This run uses the IHP SG13G2 PDK with a modified .lib file. The gates' delay, capacitance and power values were changed, so the results differ from those of the original IHP SG13G2. The other PDK files (.lef, .gds, wire RC) are unchanged.

[src/rtl/reg_file_rename_pkg.sv]
`default_nettype none
// ============================================================================
//  Module      : reg_file_rename_pkg
//  Description : Shared widths and constants for the architectural register
//                file / rename table and its dispatcher/ROB interface.
//  Revision    : 1.0 - initial release
// ============================================================================
package reg_file_rename_pkg;

    localparam int REG_NUM    = 32;
    localparam int REG_WIDTH  = 5;
    localparam int DATA_WIDTH = 32;
    localparam int ROB_WIDTH  = 4;

    localparam logic TRUE  = 1'b1;
    localparam logic FALSE = 1'b0;

    // x0 is hardwired to zero; tag 0 means "no in-flight producer".
    localparam logic [REG_WIDTH-1:0] ZERO_REG = '0;
    localparam logic [ROB_WIDTH-1:0] NO_TAG   = '0;

    // Only non-zero architectural registers can hold state.
    function automatic logic reg_writable(input logic [REG_WIDTH-1:0] idx);
        return (idx != ZERO_REG);
    endfunction

endpackage : reg_file_rename_pkg
`default_nettype wire

[src/rtl/reg_file_rename_if.sv]
`default_nettype none
// ============================================================================
//  Module      : reg_file_rename_if
//  Description : Dispatcher rename/lookup and ROB commit/refresh signals seen
//                by the register file. master = dispatcher+ROB side,
//                slave = register file.
//  Revision    : 1.0 - initial release
// ============================================================================
interface reg_file_rename_if;
    import reg_file_rename_pkg::*;

    // dispatcher rename
    logic                  rdy_dp_in;
    logic [REG_WIDTH-1:0]  dest_dp_in;
    logic [ROB_WIDTH-1:0]  rob_id_dp_in;
    // dispatcher source lookup
    logic [REG_WIDTH-1:0]  rs1_dp_in;
    logic [REG_WIDTH-1:0]  rs2_dp_in;
    logic                  rs1_busy_dp_out;
    logic [ROB_WIDTH-1:0]  rs1_rob_dp_out;
    logic [DATA_WIDTH-1:0] rs1_val_dp_out;
    logic                  rs2_busy_dp_out;
    logic [ROB_WIDTH-1:0]  rs2_rob_dp_out;
    logic [DATA_WIDTH-1:0] rs2_val_dp_out;
    // ROB commit and flush
    logic                  rdy_commit_rob_in;
    logic [REG_WIDTH-1:0]  dest_rob_in;
    logic [DATA_WIDTH-1:0] value_rob_in;
    logic [ROB_WIDTH-1:0]  rob_id_rob_in;
    logic                  refresh_in;

    modport master (
        output rdy_dp_in, dest_dp_in, rob_id_dp_in, rs1_dp_in, rs2_dp_in,
        output rdy_commit_rob_in, dest_rob_in, value_rob_in, rob_id_rob_in,
        output refresh_in,
        input  rs1_busy_dp_out, rs1_rob_dp_out, rs1_val_dp_out,
        input  rs2_busy_dp_out, rs2_rob_dp_out, rs2_val_dp_out
    );

    modport slave (
        input  rdy_dp_in, dest_dp_in, rob_id_dp_in, rs1_dp_in, rs2_dp_in,
        input  rdy_commit_rob_in, dest_rob_in, value_rob_in, rob_id_rob_in,
        input  refresh_in,
        output rs1_busy_dp_out, rs1_rob_dp_out, rs1_val_dp_out,
        output rs2_busy_dp_out, rs2_rob_dp_out, rs2_val_dp_out
    );

endinterface : reg_file_rename_if
`default_nettype wire

[src/rtl/reg_file_rename_rf_read_port.sv]
`default_nettype none
// ============================================================================
//  Module      : reg_file_rename_rf_read_port
//  Description : Combinational source-operand lookup (rf_read_port). Returns
//                value or producing ROB tag, with bypass of a same-cycle
//                commit from the tag that currently owns the register.
//  Revision    : 1.0 - initial release
// ============================================================================
module reg_file_rename_rf_read_port
    import reg_file_rename_pkg::*;
(
    input  wire logic [REG_WIDTH-1:0]  rs_in,
    input  wire logic [DATA_WIDTH-1:0] value_arr_in [REG_NUM],
    input  wire logic                  busy_arr_in  [REG_NUM],
    input  wire logic [ROB_WIDTH-1:0]  tag_arr_in   [REG_NUM],
    input  wire logic                  rdy_commit_in,
    input  wire logic [REG_WIDTH-1:0]  dest_commit_in,
    input  wire logic [DATA_WIDTH-1:0] value_commit_in,
    input  wire logic [ROB_WIDTH-1:0]  rob_id_commit_in,
    output logic                       busy_out,
    output logic [ROB_WIDTH-1:0]       rob_out,
    output logic [DATA_WIDTH-1:0]      val_out
);

    logic                  w_busy;
    logic [ROB_WIDTH-1:0]  w_tag;
    logic [DATA_WIDTH-1:0] w_value;
    logic                  w_bypass;

    assign w_busy  = busy_arr_in[rs_in];
    assign w_tag   = tag_arr_in[rs_in];
    assign w_value = value_arr_in[rs_in];

    // A commit only resolves the operand if it comes from the current owner;
    // a stale commit (register renamed again since) must not be forwarded.
    assign w_bypass = w_busy && rdy_commit_in && (dest_commit_in == rs_in) &&
                      (rob_id_commit_in == w_tag);

    // Priority lookup: x0, commit bypass, in-flight producer, stored value.
    always_comb begin
        busy_out = FALSE;
        rob_out  = NO_TAG;
        val_out  = '0;
        if (!reg_writable(rs_in)) begin
            busy_out = FALSE;
            rob_out  = NO_TAG;
            val_out  = '0;
        end else if (w_bypass) begin
            busy_out = FALSE;
            rob_out  = NO_TAG;
            val_out  = value_commit_in;
        end else if (w_busy) begin
            busy_out = TRUE;
            rob_out  = w_tag;
            val_out  = w_value;
        end else begin
            busy_out = FALSE;
            rob_out  = NO_TAG;
            val_out  = w_value;
        end
    end

endmodule : reg_file_rename_rf_read_port
`default_nettype wire

[src/rtl/reg_file_rename.sv]
`default_nettype none
// ============================================================================
//  Module      : reg_file_rename
//  Description : Architectural register file plus rename table. Receives
//                renames from the dispatcher and in-order commits from the
//                ROB; answers two source lookups per cycle.
//  Revision    : 1.0 - initial release
// ============================================================================
module reg_file_rename
    import reg_file_rename_pkg::*;
(
    input  wire logic          clk_in,
    input  wire logic          rst_in,
    input  wire logic          rdy_in,
    reg_file_rename_if.slave   bus
);

    logic [DATA_WIDTH-1:0] r_value [REG_NUM];
    logic                  r_busy  [REG_NUM];
    logic [ROB_WIDTH-1:0]  r_tag   [REG_NUM];

    logic w_commit_en;
    logic w_rename_en;

    assign w_commit_en = bus.rdy_commit_rob_in && reg_writable(bus.dest_rob_in);
    assign w_rename_en = bus.rdy_dp_in && reg_writable(bus.dest_dp_in) && !bus.refresh_in;

    // State update: commit, then rename, then refresh; later non-blocking
    // assignments override earlier ones so the priority falls out naturally.
    // Refresh clears ownership only, so a commit in the flush cycle still lands.
    always_ff @(posedge clk_in) begin
        if (rst_in) begin
            for (int i = 0; i < REG_NUM; i++) begin
                r_value[i] <= '0;
                r_busy[i]  <= FALSE;
                r_tag[i]   <= NO_TAG;
            end
        end else if (rdy_in) begin
            if (w_commit_en) begin
                r_value[bus.dest_rob_in] <= bus.value_rob_in;
                if (r_tag[bus.dest_rob_in] == bus.rob_id_rob_in) begin
                    r_busy[bus.dest_rob_in] <= FALSE;
                    r_tag[bus.dest_rob_in]  <= NO_TAG;
                end
            end
            if (w_rename_en) begin
                r_busy[bus.dest_dp_in] <= TRUE;
                r_tag[bus.dest_dp_in]  <= bus.rob_id_dp_in;
            end
            if (bus.refresh_in) begin
                for (int i = 0; i < REG_NUM; i++) begin
                    r_busy[i] <= FALSE;
                    r_tag[i]  <= NO_TAG;
                end
            end
        end
    end

    reg_file_rename_rf_read_port u_rs1_port (
        .rs_in            (bus.rs1_dp_in),
        .value_arr_in     (r_value),
        .busy_arr_in      (r_busy),
        .tag_arr_in       (r_tag),
        .rdy_commit_in    (bus.rdy_commit_rob_in),
        .dest_commit_in   (bus.dest_rob_in),
        .value_commit_in  (bus.value_rob_in),
        .rob_id_commit_in (bus.rob_id_rob_in),
        .busy_out         (bus.rs1_busy_dp_out),
        .rob_out          (bus.rs1_rob_dp_out),
        .val_out          (bus.rs1_val_dp_out)
    );

    reg_file_rename_rf_read_port u_rs2_port (
        .rs_in            (bus.rs2_dp_in),
        .value_arr_in     (r_value),
        .busy_arr_in      (r_busy),
        .tag_arr_in       (r_tag),
        .rdy_commit_in    (bus.rdy_commit_rob_in),
        .dest_commit_in   (bus.dest_rob_in),
        .value_commit_in  (bus.value_rob_in),
        .rob_id_commit_in (bus.rob_id_rob_in),
        .busy_out         (bus.rs2_busy_dp_out),
        .rob_out          (bus.rs2_rob_dp_out),
        .val_out          (bus.rs2_val_dp_out)
    );

endmodule : reg_file_rename
`default_nettype wire

[src/flat_wrapper.sv]
// flat-port wrapper written by rule: the top's interface ports become plain ports
module reg_file_rename_flat import reg_file_rename_pkg::*;
  (clk_in, rst_in, rdy_in, bus_rdy_dp_in, bus_dest_dp_in, bus_rob_id_dp_in, bus_rs1_dp_in, bus_rs2_dp_in, bus_rdy_commit_rob_in, bus_dest_rob_in, bus_value_rob_in, bus_rob_id_rob_in, bus_refresh_in, bus_rs1_busy_dp_out, bus_rs1_rob_dp_out, bus_rs1_val_dp_out, bus_rs2_busy_dp_out, bus_rs2_rob_dp_out, bus_rs2_val_dp_out);
  reg_file_rename_if bus_i ();
  input  wire logic clk_in;
  input  wire logic rst_in;
  input  wire logic rdy_in;
  input wire logic [$bits(bus_i.rdy_dp_in)-1:0] bus_rdy_dp_in;
  input wire logic [$bits(bus_i.dest_dp_in)-1:0] bus_dest_dp_in;
  input wire logic [$bits(bus_i.rob_id_dp_in)-1:0] bus_rob_id_dp_in;
  input wire logic [$bits(bus_i.rs1_dp_in)-1:0] bus_rs1_dp_in;
  input wire logic [$bits(bus_i.rs2_dp_in)-1:0] bus_rs2_dp_in;
  input wire logic [$bits(bus_i.rdy_commit_rob_in)-1:0] bus_rdy_commit_rob_in;
  input wire logic [$bits(bus_i.dest_rob_in)-1:0] bus_dest_rob_in;
  input wire logic [$bits(bus_i.value_rob_in)-1:0] bus_value_rob_in;
  input wire logic [$bits(bus_i.rob_id_rob_in)-1:0] bus_rob_id_rob_in;
  input wire logic [$bits(bus_i.refresh_in)-1:0] bus_refresh_in;
  output wire logic [$bits(bus_i.rs1_busy_dp_out)-1:0] bus_rs1_busy_dp_out;
  output wire logic [$bits(bus_i.rs1_rob_dp_out)-1:0] bus_rs1_rob_dp_out;
  output wire logic [$bits(bus_i.rs1_val_dp_out)-1:0] bus_rs1_val_dp_out;
  output wire logic [$bits(bus_i.rs2_busy_dp_out)-1:0] bus_rs2_busy_dp_out;
  output wire logic [$bits(bus_i.rs2_rob_dp_out)-1:0] bus_rs2_rob_dp_out;
  output wire logic [$bits(bus_i.rs2_val_dp_out)-1:0] bus_rs2_val_dp_out;
  assign bus_i.rdy_dp_in = bus_rdy_dp_in;
  assign bus_i.dest_dp_in = bus_dest_dp_in;
  assign bus_i.rob_id_dp_in = bus_rob_id_dp_in;
  assign bus_i.rs1_dp_in = bus_rs1_dp_in;
  assign bus_i.rs2_dp_in = bus_rs2_dp_in;
  assign bus_i.rdy_commit_rob_in = bus_rdy_commit_rob_in;
  assign bus_i.dest_rob_in = bus_dest_rob_in;
  assign bus_i.value_rob_in = bus_value_rob_in;
  assign bus_i.rob_id_rob_in = bus_rob_id_rob_in;
  assign bus_i.refresh_in = bus_refresh_in;
  assign bus_rs1_busy_dp_out = bus_i.rs1_busy_dp_out;
  assign bus_rs1_rob_dp_out = bus_i.rs1_rob_dp_out;
  assign bus_rs1_val_dp_out = bus_i.rs1_val_dp_out;
  assign bus_rs2_busy_dp_out = bus_i.rs2_busy_dp_out;
  assign bus_rs2_rob_dp_out = bus_i.rs2_rob_dp_out;
  assign bus_rs2_val_dp_out = bus_i.rs2_val_dp_out;
  reg_file_rename u_core (.clk_in(clk_in), .rst_in(rst_in), .rdy_in(rdy_in), .bus(bus_i));
endmodule
[config.mk]
export PLATFORM = ihp-sg13g2
export DESIGN_NAME = reg_file_rename_flat
export DESIGN_NICKNAME = d
export VERILOG_FILES = /design/src/rtl/reg_file_rename_pkg.sv /design/src/rtl/reg_file_rename_if.sv /design/src/rtl/reg_file_rename_rf_read_port.sv /design/src/rtl/reg_file_rename.sv /design/src/flat_wrapper.sv
export SDC_FILE = /design/constraint.sdc
export NUM_CORES = 2
export LEC_CHECK = 0
export ABC_AREA = 1
export CORE_ASPECT_RATIO = 0.75
export CORE_UTILIZATION = 29
export DETAILED_ROUTE_END_ITERATION = 7
export DONT_BUFFER_PORTS = 1
export LIB_FILES = /design/modified/sg13g2_stdcell_typ_1p20V_25C.lib
export PLACE_DENSITY = 0.55
export SLEW_MARGIN = 20
export SYNTH_ARGS = -nofsm -noshare
export SYNTH_HDL_FRONTEND = slang
export SYNTH_HIERARCHICAL = 1
export SYNTH_SLANG_ARGS = --single-unit
[constraint.sdc]
create_clock -name clk_in -period 1.06 [get_ports clk_in]
set_input_delay 0.106 -clock clk_in [delete_from_list [all_inputs] [get_ports clk_in]]
set_output_delay 0.106 -clock clk_in [all_outputs]
set_load 0.005 [all_outputs]
[ihp-sg13g2_excerpts/config.mk]
# Some lines of ihp-sg13g2/config.mk
# The design's config.mk overrides what is set with ?=.
export DONT_USE_CELLS += \
sg13g2_lgcp_1 \
sg13g2_sighold \
sg13g2_slgcp_1 \
sg13g2_dfrbp_2
export MIN_ROUTING_LAYER    ?= Metal2
export MAX_ROUTING_LAYER    ?= Metal5
[ihp-sg13g2_excerpts/tech.lef]
# Some lines of ihp-sg13g2/lef/sg13g2_tech.lef
LAYER Metal1
  TYPE ROUTING ;
  DIRECTION HORIZONTAL ;
  PITCH 0.42 ;
  WIDTH 0.16 ;
END Metal1
LAYER Metal2
  TYPE ROUTING ;
  DIRECTION VERTICAL ;
  PITCH 0.48 ;
  WIDTH 0.20 ;
END Metal2
LAYER Metal3
  TYPE ROUTING ;
  DIRECTION HORIZONTAL ;
  PITCH 0.42 ;
  WIDTH 0.20 ;
END Metal3
LAYER Metal4
  TYPE ROUTING ;
  DIRECTION VERTICAL ;
  PITCH 0.48 ;
  WIDTH 0.20 ;
END Metal4
LAYER Metal5
  TYPE ROUTING ;
  DIRECTION HORIZONTAL ;
  PITCH 0.42 ;
  WIDTH 0.20 ;
END Metal5
# Some lines of ihp-sg13g2/lef/sg13g2_stdcell.lef
SITE CoreSite
  CLASS CORE ;
  SIZE 0.48 BY 3.78 ;
END CoreSite
[ihp-sg13g2_excerpts/setRC.tcl]
# Some lines of ihp-sg13g2/setRC.tcl
# kohm/um and pF/um, for estimates until the routed wires are extracted.
set_layer_rc -layer Metal2 -resistance 2.53519E-03 -capacitance 1.69121E-04
set_layer_rc -layer Metal3 -resistance 1.54329E-03 -capacitance 1.82832E-04
set_layer_rc -layer Metal4 -resistance 6.31424E-04 -capacitance 1.66454E-04
set_layer_rc -layer Metal5 -resistance 6.84051E-04 -capacitance 8.57431E-05
set_wire_rc -signal -resistance 2.07259E-03 -capacitance 1.73072E-04
set_wire_rc -clock -resistance 2.48603E-03 -capacitance 1.44812E-04
[ihp-sg13g2_excerpts/modified/cells.lib]
/* modified .lib: these are not the original PDK's values */
/* An excerpt, not the whole library; the values are the modified ones that the flow read. Cells:
   for some kinds of gate, the type with the most total area after synthesis. Some cells of the
   worst setup path after synthesis are included. Some of that path's arcs have their delay table,
   with only the index points near the path's slews and loads. The other tables are samples, cut to
   their first index points. Other cells, attributes and tables are omitted. */
/* /design/modified/sg13g2_stdcell_typ_1p20V_25C.lib (modified) */
library (sg13g2_stdcell_typ_1p20V_25C) {
  delay_model : table_lookup;
  capacitive_load_unit (1,pf);
  leakage_power_unit : "1pW";
  time_unit : "1ns";
  voltage_unit : "1V";
  input_threshold_pct_fall : 50;
  input_threshold_pct_rise : 50;
  nom_voltage : 1.2;
  output_threshold_pct_fall : 50;
  output_threshold_pct_rise : 50;
  slew_lower_threshold_pct_fall : 20;
  slew_lower_threshold_pct_rise : 20;
  slew_upper_threshold_pct_fall : 80;
  slew_upper_threshold_pct_rise : 80;
  power_lut_template (POWER_7x7ds1) {
    variable_1 : input_transition_time;
    variable_2 : total_output_net_capacitance;
  }
  lu_table_template (TIMING_DELAY_7x7ds1) {
    variable_1 : input_net_transition;
    variable_2 : total_output_net_capacitance;
  }
  power_lut_template (passive_POWER_7x1ds1) {
    variable_1 : input_transition_time;
  }
  cell (sg13g2_a21oi_1) {
    area : 9.072;
    cell_leakage_power : 54.949;
    pin (Y) {
      direction : "output";
      function : "!((A1*A2)+B1)";
      timing () {
        related_pin : "A1";
        timing_sense : negative_unate;
        timing_type : combinational;
        cell_rise (TIMING_DELAY_7x7ds1) {
          index_1 ("0.0186, 0.0966");
          index_2 ("0.001, 0.0234");
          values ( \
            "0.0398737, 0.151898", \
            "0.0617506, 0.179488" \
          );
        }
      }
    }
    pin (A1) {
      direction : "input";
      capacitance : 0.00334545;
    }
    pin (A2) {
      direction : "input";
      capacitance : 0.00338493;
    }
    pin (B1) {
      direction : "input";
      capacitance : 0.0031949;
    }
  }
  cell (sg13g2_and3_1) {
    area : 12.7008;
    cell_leakage_power : 51.3317;
    pin (X) {
      direction : "output";
      function : "(A*B*C)";
      timing () {
        related_pin : "A";
        timing_sense : positive_unate;
        timing_type : combinational;
        cell_rise (TIMING_DELAY_7x7ds1) {
          index_1 ("0.0186, 0.0966, 0.174");
          index_2 ("0.001, 0.0234, 0.039");
          values ( \
            "0.0485462, 0.0893743, 0.113114", \
            "0.065718, 0.106822, 0.130717", \
            "0.0782185, 0.120151, 0.144059" \
          );
        }
      }
    }
    pin (A) {
      direction : "input";
      capacitance : 0.00276393;
    }
    pin (B) {
      direction : "input";
      capacitance : 0.00274071;
    }
    pin (C) {
      direction : "input";
      capacitance : 0.0027495;
    }
  }
  cell (sg13g2_buf_1) {
    area : 7.2576;
    cell_leakage_power : 56.2617;
    pin (X) {
      direction : "output";
      function : "A";
    }
    pin (A) {
      direction : "input";
      capacitance : 0.00230866;
    }
  }
  cell (sg13g2_buf_4) {
    area : 14.5152;
    pin (X) {
      direction : "output";
      function : "A";
      timing () {
        related_pin : "A";
        timing_sense : positive_unate;
        timing_type : combinational;
        cell_fall (TIMING_DELAY_7x7ds1) {
          index_1 ("0.0186, 0.0966");
          index_2 ("0.001, 0.0936");
          values ( \
            "0.0393401, 0.079787", \
            "0.0629024, 0.103985" \
          );
        }
      }
    }
    pin (A) {
      direction : "input";
      capacitance : 0.00377619;
    }
  }
  cell (sg13g2_buf_8) {
    area : 23.5872;
    pin (X) {
      direction : "output";
      function : "A";
      timing () {
        related_pin : "A";
        timing_sense : positive_unate;
        timing_type : combinational;
        cell_fall (TIMING_DELAY_7x7ds1) {
          index_1 ("0.0186, 0.0966");
          index_2 ("0.001, 0.1872, 0.312");
          values ( \
            "0.0397157, 0.0810079, 0.10351", \
            "0.0631247, 0.105179, 0.127719" \
          );
        }
      }
    }
    pin (A) {
      direction : "input";
      capacitance : 0.0087371;
    }
  }
  cell (sg13g2_dfrbpq_1) {
    area : 48.9888;
    cell_leakage_power : 224.627;
    pin (Q) {
      direction : "output";
      function : "IQ";
      timing () {
        related_pin : "CLK";
        timing_sense : non_unate;
        timing_type : rising_edge;
        cell_rise (TIMING_DELAY_7x7ds1) {
          index_1 ("0.0186, 0.0966");
          index_2 ("0.001, 0.0234, 0.039");
          values ( \
            "0.107855, 0.152874, 0.182762", \
            "0.133779, 0.179194, 0.209162" \
          );
        }
      }
    }
    pin (CLK) {
      direction : "input";
      capacitance : 0.00299125;
      internal_power () {
        rise_power (passive_POWER_7x1ds1) {
          index_1 ("0.0186, 0.0966, 0.174");
          values ( \
            "0.00916884, 0.00884821, 0.00887013" \
          );
        }
      }
    }
    pin (D) {
      direction : "input";
      capacitance : 0.00153319;
    }
    pin (RESET_B) {
      direction : "input";
      capacitance : 0.00549359;
    }
    ff (IQ,IQN) {
      clear : "RESET_B'";
      clocked_on : "CLK";
      next_state : "D";
    }
  }
  cell (sg13g2_inv_1) {
    area : 5.4432;
    cell_leakage_power : 25.2013;
    pin (Y) {
      direction : "output";
      function : "!(A)";
    }
    pin (A) {
      direction : "input";
      capacitance : 0.00266673;
    }
  }
  cell (sg13g2_inv_2) {
    area : 7.2576;
    pin (Y) {
      direction : "output";
      function : "!(A)";
      timing () {
        related_pin : "A";
        timing_sense : negative_unate;
        timing_type : combinational;
        cell_fall (TIMING_DELAY_7x7ds1) {
          index_1 ("0.0186, 0.0966");
          index_2 ("0.001, 0.0468");
          values ( \
            "0.0107277, 0.0444335", \
            "0.0212152, 0.0726944" \
          );
        }
      }
    }
    pin (A) {
      direction : "input";
      capacitance : 0.00527764;
    }
  }
  cell (sg13g2_mux2_1) {
    area : 18.144;
    cell_leakage_power : 118.243;
    pin (X) {
      direction : "output";
      function : "(!S*A0)+(S*A1)";
      timing () {
        related_pin : "A0";
        timing_sense : positive_unate;
        timing_type : combinational;
        cell_rise (TIMING_DELAY_7x7ds1) {
          index_1 ("0.0186, 0.0966, 0.174");
          index_2 ("0.001, 0.0234");
          values ( \
            "0.0598771, 0.1134", \
            "0.0867929, 0.140568", \
            "0.105109, 0.159561" \
          );
        }
      }
    }
    pin (A0) {
      direction : "input";
      capacitance : 0.00247469;
    }
    pin (A1) {
      direction : "input";
      capacitance : 0.0025673;
    }
    pin (S) {
      direction : "input";
      capacitance : 0.00449478;
    }
  }
  cell (sg13g2_nand2_1) {
    area : 7.2576;
    cell_leakage_power : 46.31;
    pin (Y) {
      direction : "output";
      function : "!(A*B)";
      timing () {
        related_pin : "A";
        timing_sense : negative_unate;
        timing_type : combinational;
        cell_fall (TIMING_DELAY_7x7ds1) {
          index_1 ("0.0186, 0.0966");
          index_2 ("0.001, 0.0234");
          values ( \
            "0.0165821, 0.0682781", \
            "0.0291122, 0.0910795" \
          );
        }
      }
      internal_power () {
        related_pin : "B";
        rise_power (POWER_7x7ds1) {
          index_1 ("0.0186, 0.0966");
          index_2 ("0.001, 0.0234, 0.039");
          values ( \
            "0.00170715, 0.00183627, 0.00181467", \
            "0.00157364, 0.00171714, 0.00172169" \
          );
        }
      }
    }
    pin (A) {
      direction : "input";
      capacitance : 0.0024819;
    }
    pin (B) {
      direction : "input";
      capacitance : 0.00256118;
    }
  }
  cell (sg13g2_nand2_2) {
    area : 10.8864;
    pin (Y) {
      direction : "output";
      function : "!(A*B)";
      timing () {
        related_pin : "A";
        timing_sense : negative_unate;
        timing_type : combinational;
        cell_fall (TIMING_DELAY_7x7ds1) {
          index_1 ("0.0186, 0.0966");
          index_2 ("0.001, 0.0468");
          values ( \
            "0.0152675, 0.0706679", \
            "0.0267653, 0.0934368" \
          );
        }
      }
      timing () {
        related_pin : "B";
        timing_sense : negative_unate;
        timing_type : combinational;
        cell_rise (TIMING_DELAY_7x7ds1) {
          index_1 ("0.0186, 0.0966");
          index_2 ("0.001, 0.0468");
          values ( \
            "0.013537, 0.0496786", \
            "0.026825, 0.0734272" \
          );
        }
      }
    }
    pin (A) {
      direction : "input";
      capacitance : 0.00480879;
    }
    pin (B) {
      direction : "input";
      capacitance : 0.00491329;
    }
  }
  cell (sg13g2_nor2_1) {
    area : 7.2576;
    cell_leakage_power : 28.194;
    pin (Y) {
      direction : "output";
      function : "!(A+B)";
    }
    pin (A) {
      direction : "input";
      capacitance : 0.00255417;
    }
    pin (B) {
      direction : "input";
      capacitance : 0.00245201;
    }
  }
  cell (sg13g2_nor2_2) {
    area : 10.8864;
    pin (Y) {
      direction : "output";
      function : "!(A+B)";
      timing () {
        related_pin : "A";
        timing_sense : negative_unate;
        timing_type : combinational;
        cell_rise (TIMING_DELAY_7x7ds1) {
          index_1 ("0.0186, 0.0966, 0.174");
          index_2 ("0.001, 0.0234");
          values ( \
            "0.0275762, 0.0743421", \
            "0.0439097, 0.0958286", \
            "0.0522133, 0.112511" \
          );
        }
      }
    }
    pin (A) {
      direction : "input";
      capacitance : 0.00487479;
    }
    pin (B) {
      direction : "input";
      capacitance : 0.00470763;
    }
  }
  cell (sg13g2_o21ai_1) {
    area : 9.072;
    cell_leakage_power : 83.5824;
    pin (Y) {
      direction : "output";
      function : "!((A1+A2)*B1)";
      timing () {
        related_pin : "A1";
        timing_sense : negative_unate;
        timing_type : combinational;
        cell_rise (TIMING_DELAY_7x7ds1) {
          index_1 ("0.0186, 0.0966");
          index_2 ("0.001, 0.0234");
          values ( \
            "0.0474575, 0.158775", \
            "0.0676973, 0.181783" \
          );
        }
      }
      internal_power () {
        related_pin : "B1";
        rise_power (POWER_7x7ds1) {
          index_1 ("0.0186, 0.0966");
          index_2 ("0.001, 0.0234, 0.039");
          values ( \
            "0.000949377, 0.00123727, 0.001233", \
            "0.000863401, 0.00110496, 0.00112681" \
          );
        }
      }
    }
    pin (A1) {
      direction : "input";
      capacitance : 0.00414701;
    }
    pin (A2) {
      direction : "input";
      capacitance : 0.00410894;
    }
    pin (B1) {
      direction : "input";
      capacitance : 0.00394784;
    }
  }
  cell (sg13g2_tiehi) {
    area : 7.2576;
    cell_leakage_power : 26.7104;
    pin (L_HI) {
      direction : "output";
      function : "1";
    }
  }
  cell (sg13g2_xnor2_1) {
    area : 14.5152;
    cell_leakage_power : 97.3835;
    pin (Y) {
      direction : "output";
      function : "!(A^B)";
      timing () {
        related_pin : "A";
        timing_sense : non_unate;
        timing_type : combinational;
        cell_rise (TIMING_DELAY_7x7ds1) {
          index_1 ("0.0186, 0.0966");
          index_2 ("0.001, 0.0234");
          values ( \
            "0.0369893, 0.126762", \
            "0.0557177, 0.148636" \
          );
        }
      }
    }
    pin (A) {
      direction : "input";
      capacitance : 0.00460987;
    }
    pin (B) {
      direction : "input";
      capacitance : 0.00417241;
    }
  }
}
(results with the modified .lib)
Yosys cells after proc, flatten, opt, wreduce, memory -nomap -nowiden
Cells that the tools add are included.
Widths: inputs -> output; s select.
Operators by class
  $lt $le $gt $ge: 6
  equal/unequal tests: 5
  mux-type cells: 61
  bitwise logic cells: 9
  reduce and logical (&&, ||, !) cells: 17
Operators with widths (count)
  $bwmux 1024: 1
  $mux 128: 6
  $mux 32: 15
  $bmux 32 s5: 2
  $demux 32 s5: 1
  $and 128x128->128: 1
  $bwmux 128: 1
  $not 128->128: 1
  $bmux 4 s5: 3
  $mux 4: 14
  $demux 4 s5: 2
  $and 32x32->32: 1
  $not 32->32: 1
  $or 32x32->32: 1
  $ge 6x6->1 const B: 4
  $not 5->6: 4
  $reduce_bool 5->1: 4
  $eq 4x4->1: 3
  $lt 6x1->1 const B: 2
  $mux 1: 12
  $logic_and 1x1->1: 11
  $bmux 1 s5: 2
  $demux 1 s5: 2
  $eq 5x5->1: 2
  2 further kinds: 2
Storage, ports and cells
  register bits after elaboration: 1184
  input port bits: 66

Logic depth before layout (Yosys ltp)
  depth in word-level cells: 14
  gate-level depth with buffers: 27

Hierarchy
Netlist, hierarchy kept.
Modules (own cells, without submodules)
  reg_file_rename: times used 1, cells each 6701, area each 103224.8 um^2, sequential area each 56435.1 um^2
  reg_file_rename_rf_read_port: times used 2, cells each 2636, area each 24459.9 um^2, sequential area each 0.0 um^2

Worst setup path after synthesis
No wires, ideal clock.
  kind: in2reg
  start: input port bus_dest_rob_in[1]
  end: register u_core/r_busy[1] (netlist name)
  data arrival time: 0.843 ns
  required time: 0.982 ns
  slack: 0.139 ns
  stages: 27
  path buffers: 7
  cell sequence: buf_8 -> buf_16 -> nor2_2 -> buf_8 -> buf_16 -> nand2_2 -> nand2_2 -> inv_2 -> nand2_2 -> nand2_1 -> nand2_2 -> nor2_2 -> nand2_1 -> nand2_1 -> nand2_1 -> nand2_2 -> nor2_2 -> buf_8 -> buf_16 -> nand3_1 -> buf_4 -> nand2_2 -> nand2_2 -> nand2_2 -> nand2_2 -> nand2_2 -> inv_2
Between the ends
  word-level cells in the longest chain between the ends: 14
  elaborated cells between the ends (all ways): 21
Ends and longest elaborated chain
  start, declared: line flat_wrapper.sv:14  | input wire logic [$bits(bus_i.dest_rob_in)-1:0] bus_dest_rob_in;
  $not 5->6 (not written as such): line reg_file_rename.sv:41, reg_file_rename.sv:42
  $ge 6x6->1 (not written as such) or $lt 6x1->1 (tied branches): line reg_file_rename.sv:42  | r_busy[bus.dest_rob_in] <= FALSE;
  $logic_and 1x1->1 (not written as such): line reg_file_rename.sv:42
  $mux 1 (not written as such): line reg_file_rename.sv:42
  $demux 1 s5: line reg_file_rename.sv:42
  $not 32->32 (no source line)
  $and 32x32->32 (no source line)
  $mux 32: line reg_file_rename.sv:41  | if (r_tag[bus.dest_rob_in] == bus.rob_id_rob_in) begin
  $mux 32 (*): line reg_file_rename.sv:39  | if (w_commit_en) begin
  $mux 32 (*): line reg_file_rename.sv:38  | end else if (rdy_in) begin
  $mux 32 (*): line reg_file_rename.sv:32  | if (rst_in) begin
  $or 32x32->32 (no source line)
  $mux 32 (*): line reg_file_rename.sv:46  | if (w_rename_en) begin
  $mux 32 (*): line reg_file_rename.sv:50  | if (bus.refresh_in) begin
  end signal, assigned by index: line reg_file_rename.sv:35  | r_busy[i] <= FALSE;
  end signal, assigned by index: line reg_file_rename.sv:47  | r_busy[bus.dest_dp_in] <= TRUE;
  end signal, assigned by index: line reg_file_rename.sv:52  | r_busy[i] <= FALSE;
  end, declared: line reg_file_rename.sv:19  | logic r_busy [REG_NUM];
Mark *: on every way between the ends. The rest lies on a longest branch, timed or not. The select of a mux whose other input is x is not followed.
A chain may end at the register's enable or synchronous reset.

Final worst setup path
  start: input port bus_rs2_dp_in[1]
  end: output port bus_rs2_val_dp_out[14]
Between the ends
  word-level cells in the longest chain between the ends: 9
  elaborated cells between the ends (all ways): 18
Ends and longest elaborated chain
  start, declared: line flat_wrapper.sv:12  | input wire logic [$bits(bus_i.rs2_dp_in)-1:0] bus_rs2_dp_in;
  parallel branches: the longest is 8 deep, another holds $mux 32
  $mux 32 (*): line reg_file_rename_rf_read_port.sv:44  | if (!reg_writable(rs_in)) begin
  end, declared: line flat_wrapper.sv:23  | output wire logic [$bits(bus_i.rs2_val_dp_out)-1:0] bus_rs2_val_dp_out;
Mark *: on every way between the ends. The select of a mux whose other input is x is not followed.

The excerpt's cells in the synthesized netlist
Instances and area
  dfrbpq_1: count 1152, area of all instances 56435.1 um^2
  nand2_1: count 1528, area of all instances 11089.6 um^2
  o21ai_1: count 1072, area of all instances 9725.2 um^2
  nor2_1: count 1190, area of all instances 8636.5 um^2
  nand2_2: count 707, area of all instances 7696.7 um^2
  a21oi_1: count 808, area of all instances 7330.2 um^2
  inv_1: count 1127, area of all instances 6134.5 um^2
  mux2_1: count 256, area of all instances 4644.9 um^2
  buf_1: count 497, area of all instances 3607.0 um^2
  buf_4: count 163, area of all instances 2366.0 um^2
  buf_8: count 81, area of all instances 1910.6 um^2
  and3_1: count 93, area of all instances 1181.2 um^2
  nor2_2: count 76, area of all instances 827.4 um^2
  inv_2: count 105, area of all instances 762.0 um^2
  xnor2_1: count 4, area of all instances 58.1 um^2
  tiehi: count 1, area of all instances 7.3 um^2
  types not in the excerpt (17): count 3113, area of all instances 29732.6 um^2
  total: count 11973, area of all instances 152144.7 um^2

Worst setup path after synthesis, arc by arc
No wires, ideal clock.
Start of the path
  kind: in2reg
  input arrival: 0.1060 ns
Arc by arc
  buf_8: timing arc A -> X, edges fall -> fall, input slew 0.0000 ns, fanout 3, load 0.0321 pF, cell delay 0.0410 ns
  buf_16: timing arc A -> X, edges fall -> fall, input slew 0.0170 ns, fanout 10, load 0.0308 pF, cell delay 0.0426 ns
  nor2_2: timing arc A -> Y, edges fall -> rise, input slew 0.0137 ns, fanout 1, load 0.0089 pF, cell delay 0.0429 ns
  buf_8: timing arc A -> X, edges rise -> rise, input slew 0.0375 ns, fanout 7, load 0.0631 pF, cell delay 0.0563 ns
  buf_16: timing arc A -> X, edges rise -> rise, input slew 0.0284 ns, fanout 10, load 0.0489 pF, cell delay 0.0442 ns
  nand2_2: timing arc A -> Y, edges rise -> fall, input slew 0.0167 ns, fanout 1, load 0.0047 pF, cell delay 0.0194 ns
  nand2_2: timing arc B -> Y, edges fall -> rise, input slew 0.0164 ns, fanout 1, load 0.0054 pF, cell delay 0.0166 ns
  inv_2: timing arc A -> Y, edges rise -> fall, input slew 0.0131 ns, fanout 1, load 0.0047 pF, cell delay 0.0126 ns
  nand2_2: timing arc B -> Y, edges fall -> rise, input slew 0.0079 ns, fanout 1, load 0.0025 pF, cell delay 0.0129 ns
  nand2_1: timing arc A -> Y, edges rise -> fall, input slew 0.0090 ns, fanout 1, load 0.0047 pF, cell delay 0.0234 ns
  nand2_2: timing arc B -> Y, edges fall -> rise, input slew 0.0258 ns, fanout 1, load 0.0048 pF, cell delay 0.0179 ns
  nor2_2: timing arc B -> Y, edges rise -> fall, input slew 0.0135 ns, fanout 2, load 0.0049 pF, cell delay 0.0162 ns
  [3 not listed]
  nand2_2: timing arc B -> Y, edges rise -> fall, input slew 0.0195 ns, fanout 1, load 0.0049 pF, cell delay 0.0233 ns
  nor2_2: timing arc A -> Y, edges fall -> rise, input slew 0.0152 ns, fanout 1, load 0.0089 pF, cell delay 0.0432 ns
  buf_8: timing arc A -> X, edges rise -> rise, input slew 0.0376 ns, fanout 4, load 0.0556 pF, cell delay 0.0545 ns
  buf_16: timing arc A -> X, edges rise -> rise, input slew 0.0261 ns, fanout 10, load 0.0251 pF, cell delay 0.0406 ns
  nand3_1: timing arc A -> Y, edges rise -> fall, input slew 0.0130 ns, fanout 1, load 0.0036 pF, cell delay 0.0319 ns
  buf_4: timing arc A -> X, edges fall -> fall, input slew 0.0313 ns, fanout 5, load 0.0236 pF, cell delay 0.0531 ns
  nand2_2: timing arc A -> Y, edges fall -> rise, input slew 0.0209 ns, fanout 1, load 0.0049 pF, cell delay 0.0147 ns
  nand2_2: timing arc A -> Y, edges rise -> fall, input slew 0.0140 ns, fanout 1, load 0.0047 pF, cell delay 0.0190 ns
  nand2_2: timing arc A -> Y, edges fall -> rise, input slew 0.0160 ns, fanout 1, load 0.0049 pF, cell delay 0.0140 ns
  nand2_2: timing arc A -> Y, edges rise -> fall, input slew 0.0206 ns, fanout 1, load 0.0047 pF, cell delay 0.0201 ns
  nand2_2: timing arc A -> Y, edges fall -> rise, input slew 0.0150 ns, fanout 1, load 0.0054 pF, cell delay 0.0142 ns
  inv_2: timing arc A -> Y, edges rise -> fall, input slew 0.0215 ns, fanout 1, load 0.0015 pF, cell delay 0.0115 ns
At the end point
  data arrival time: 0.8430 ns
  required time: 0.9822 ns
  slack: 0.1393 ns

(results with the modified .lib)
==> metrics <==
core area=521,000 um^2; pin count of the biggest net entering global routing=482; synthesis-to-finish area growth=22.1%; Fin Clk Skew=17.8 ps; Final Instance Area=186,000 um^2; CP Capture Point=bus_rs2_val_dp_out[14]; Worst-path clk slew=20 ps; crit share post-route=1.31; pins over their fanout limit=3; Max Clk Rate=0.721 GHz; syn avg cell area=12.7 um^2; worst min-delay path class=input pin to flip-flop; final-report setup violation count=95; Die X=871 um; I/O pins=140; Metal2 wire length=228,000 um; Final Hold Viols=0; CTS Buf Count=186; Num Clock Sinks=1,152; overall routing resource usage=0.106; Final GP Congestion=0.497; CTS tree=done; antenna viol nets, final=0; Die Y=662 um; Vias=86,900; vias per cell=5.93; Metal3 wire length=249,000 um; critical path type=input pin to output port; DRT Pass-1 Iters=5; hpwl dp=378,000 um; failing checks=fanout limit, setup timing; fin crit period=1390 ps; clock buffer depth=4; Leakage=10,200 nW; Critical Path Sink Type=output port; Max-slew headroom=0.820; Metal4 wire len=26,900 um; WP data required=950 ps; pwr/cell area=511 nW/um^2; RSZ-0062 raised after global routing=yes; Port-buffer cells=0; TAP cells=0; Util after Layout=0.356; row cnt=165; Placed Area=171,000 um^2; Max-Cap Viols=0; worst r2r src=u_core/r_tag[18]$_SDFFE_PP0P_; pre-CTS setup slack=-908 ps; status=finished, violations left; CP Max Fanout=8; Data arrival, critical path=1280 ps; global-route wire length before repair=688,000 um; final layout net count=14,600; Mapped Cells=12,000; Critical path origin=bus_rs2_dp_in[1]; register area share after synthesis=0.371; CP startpoint kind=input pin; DIE AREA=577,000 um^2; initial antenna violation count=10; DRC Markers=0; vias in the first global route=82,900; worst-margin pin slew=450 ps; Initial Utilization=0.292; top_reg_cell synth=dfrbpq_1; clk root buf=buf_16; share of layout cells above drive strength 1=0.173; final setup margin=-327 ps; max-slew violation count=0; Skew-Pair Late Insertion Delay=260 ps; count of different cell masters after synthesis=33; H-tree levels=5; flop2flop setup slack=-20 ps; Synthesis Warnings=6; Mapped Area=152,000 um^2; Detailed Route Iter0 Violations=5,780; Worst R2R End=u_core/r_tag[17]$_SDFFE_PP0P_; worst vdd ir=25,400 uV; Yosys reg bits=1,152; worst reg2reg path depth=23; Routed WL=506,000 um; total grt overflow=0; Avg WL per Cell=34.5 um
## power by group
group          internal [mW]  total, mW  switching (mW)
registers               49.3       49.5           0.148
clock network           19.2       35.2            15.9
logic                   2.99       10.2            7.25
total                   71.6       94.9            23.3
## worst max-delay path, stage by stage
cell and delay [ps]:
buf_8 30, buf_1 200, buf_1 210, nand3_1 110, nand2_1 30, nand2_1 20
inv_1 20, nor2_1 20, nand2_1 40, nand3_1 50, nor2_2 50, buf_8 50
nand3_1 60, buf_8 60, buf_16 50, buf_8 50, buf_8 40, nor2_2 30
nor2_2 30
## cell type report
class	count	area (um^2)
Tie cell	1216	8830
Antenna cell	136	740
Clock buffer	204	9180
Multi-Input combinational cell	8475	77200
Fill cell	34400	335000
Timing Repair Buffer	2223	26100
Sequential cell	1152	56500
Inverter	1242	7080
## timing repair
item / CTS / global route
endpoints found under the setup margin: 112 / 910
gates cloned: 0 / 1
endpoints found under the hold margin: 1050 / 29
resized for setup: 299 / 242
hold buffers: 60 / 2
pin swaps: 57 / 51
setup buffers: 49 / 20
## flip-flops by register name (all words and copies together), names as in the netlist
register / cells
u_core/r_busy: 32
u_core/r_value: 992
u_core/r_tag: 128
## cells in the mapped netlist (93+ instances only)
| library cell | n | area (um^2) |
|---|---|---|
| nand2_1 | 1528 | 11100 |
| nor2_1 | 1190 | 8640 |
| nand3_1 | 1181 | 10700 |
| dfrbpq_1 | 1152 | 56400 |
| inv_1 | 1127 | 6130 |
| o21ai_1 | 1072 | 9730 |
| nand2b_1 | 986 | 8940 |
| a21oi_1 | 808 | 7330 |
| nand2_2 | 707 | 7700 |
| buf_1 | 497 | 3610 |
| nor3_1 | 488 | 4430 |
| buf_2 | 329 | 2980 |
| mux2_1 | 256 | 4640 |
| buf_4 | 163 | 2370 |
| inv_2 | 105 | 762 |
| and3_1 | 93 | 1180 |
## per-stage QoR
step           hold slack (ps)  setup TNS, ps  instances  power, mW
2_1_floorplan              173              0      13200       55.3
3_3_place_gp               191        -180680      14000       58.3
3_5_place_dp               191        -320150      14000       58.3
4_1_cts                  0.715         -65010      14300       94.0
5_1_grt                   17.4         -37530      14500       97.4
6_report                   149         -20880      14600       94.9
## how the worst min path moves through the flow
stage | cells past startpoint | to | start | slack [ps]
final | 8 | u_core/r_tag[36]$_SDFFE_PP0P_ | bus_dest_dp_in[4] | 150
after global routing | 9 | u_core/r_tag[42]$_SDFFE_PP0P_ | bus_dest_dp_in[4] | 20
after CTS | 8 | u_core/r_busy[11]$_SDFFE_PP0P_ | bus_dest_dp_in[4] | 0.7
after detailed placement | 1 | u_core/r_busy[31]$_SDFFE_PP0P_ | u_core/r_busy[31]$_SDFFE_PP0P_ | 190
after global placement | 1 | u_core/r_busy[31]$_SDFFE_PP0P_ | u_core/r_busy[31]$_SDFFE_PP0P_ | 190
after floorplan | 1 | u_core/r_busy[31]$_SDFFE_PP0P_ | u_core/r_busy[31]$_SDFFE_PP0P_ | 170
## routing by layer
| metal | up-vias | GRT usage | part of all wire |
|---|---|---|---|
| Metal1 | 43000 | - | - |
| Metal2 | 40900 | 0.228 | 0.45 |
| Metal3 | 2921 | 0.192 | 0.49 |
| Metal4 | 86 | 0.00491 | 0.053 |
| Metal5 | - | 0.000353 | 0.0025 |
## cell families after synthesis
group,count (synthesis),share of synthesized area
DFF,1152,0.371
buffers and inverters,2344,0.127
and+or+nand+nor,6331,0.358
other,2,0.0000954
muxes,256,0.0305
AOI/OAI and AO/OA,1880,0.112
xor gates and xnor gates,8,0.000763
## layout by cell type, fill, tap and decap left out, types with 8 or more instances in the layout
master / synthesis / final
nand2_2: 707 / 889
buf_8: 81 / 381
buf_1: 497 / 1126
nand3b_1: 8 / 8
a21oi_1: 808 / 807
nor3_1: 488 / 487
nand2b_1: 986 / 985
nand3_1: 1181 / 1181
inv_2: 105 / 133
o21ai_1: 1072 / 1072
inv_4: 7 / 8
nand4_1: 23 / 23
and3_1: 93 / 93
antennanp: 0 / 136
nand2b_2: 7 / 8
buf_4: 163 / 253
tiehi: 1 / 1152
tielo: 1 / 64
inv_1: 1127 / 1098
nor2_1: 1190 / 1138
dlygate4sd3_1: 0 / 62
nor2_2: 76 / 128
dfrbpq_1: 1152 / 1092
nand2_1: 1528 / 1346
mux2_1: 256 / 256
dfrbpq_2: 0 / 60
nor3_2: 7 / 8
nor2b_2: 20 / 24
buf_16: 32 / 220
nor2b_1: 13 / 9
buf_2: 329 / 385
No activity file was read; power rests on OpenSTA's default activity.
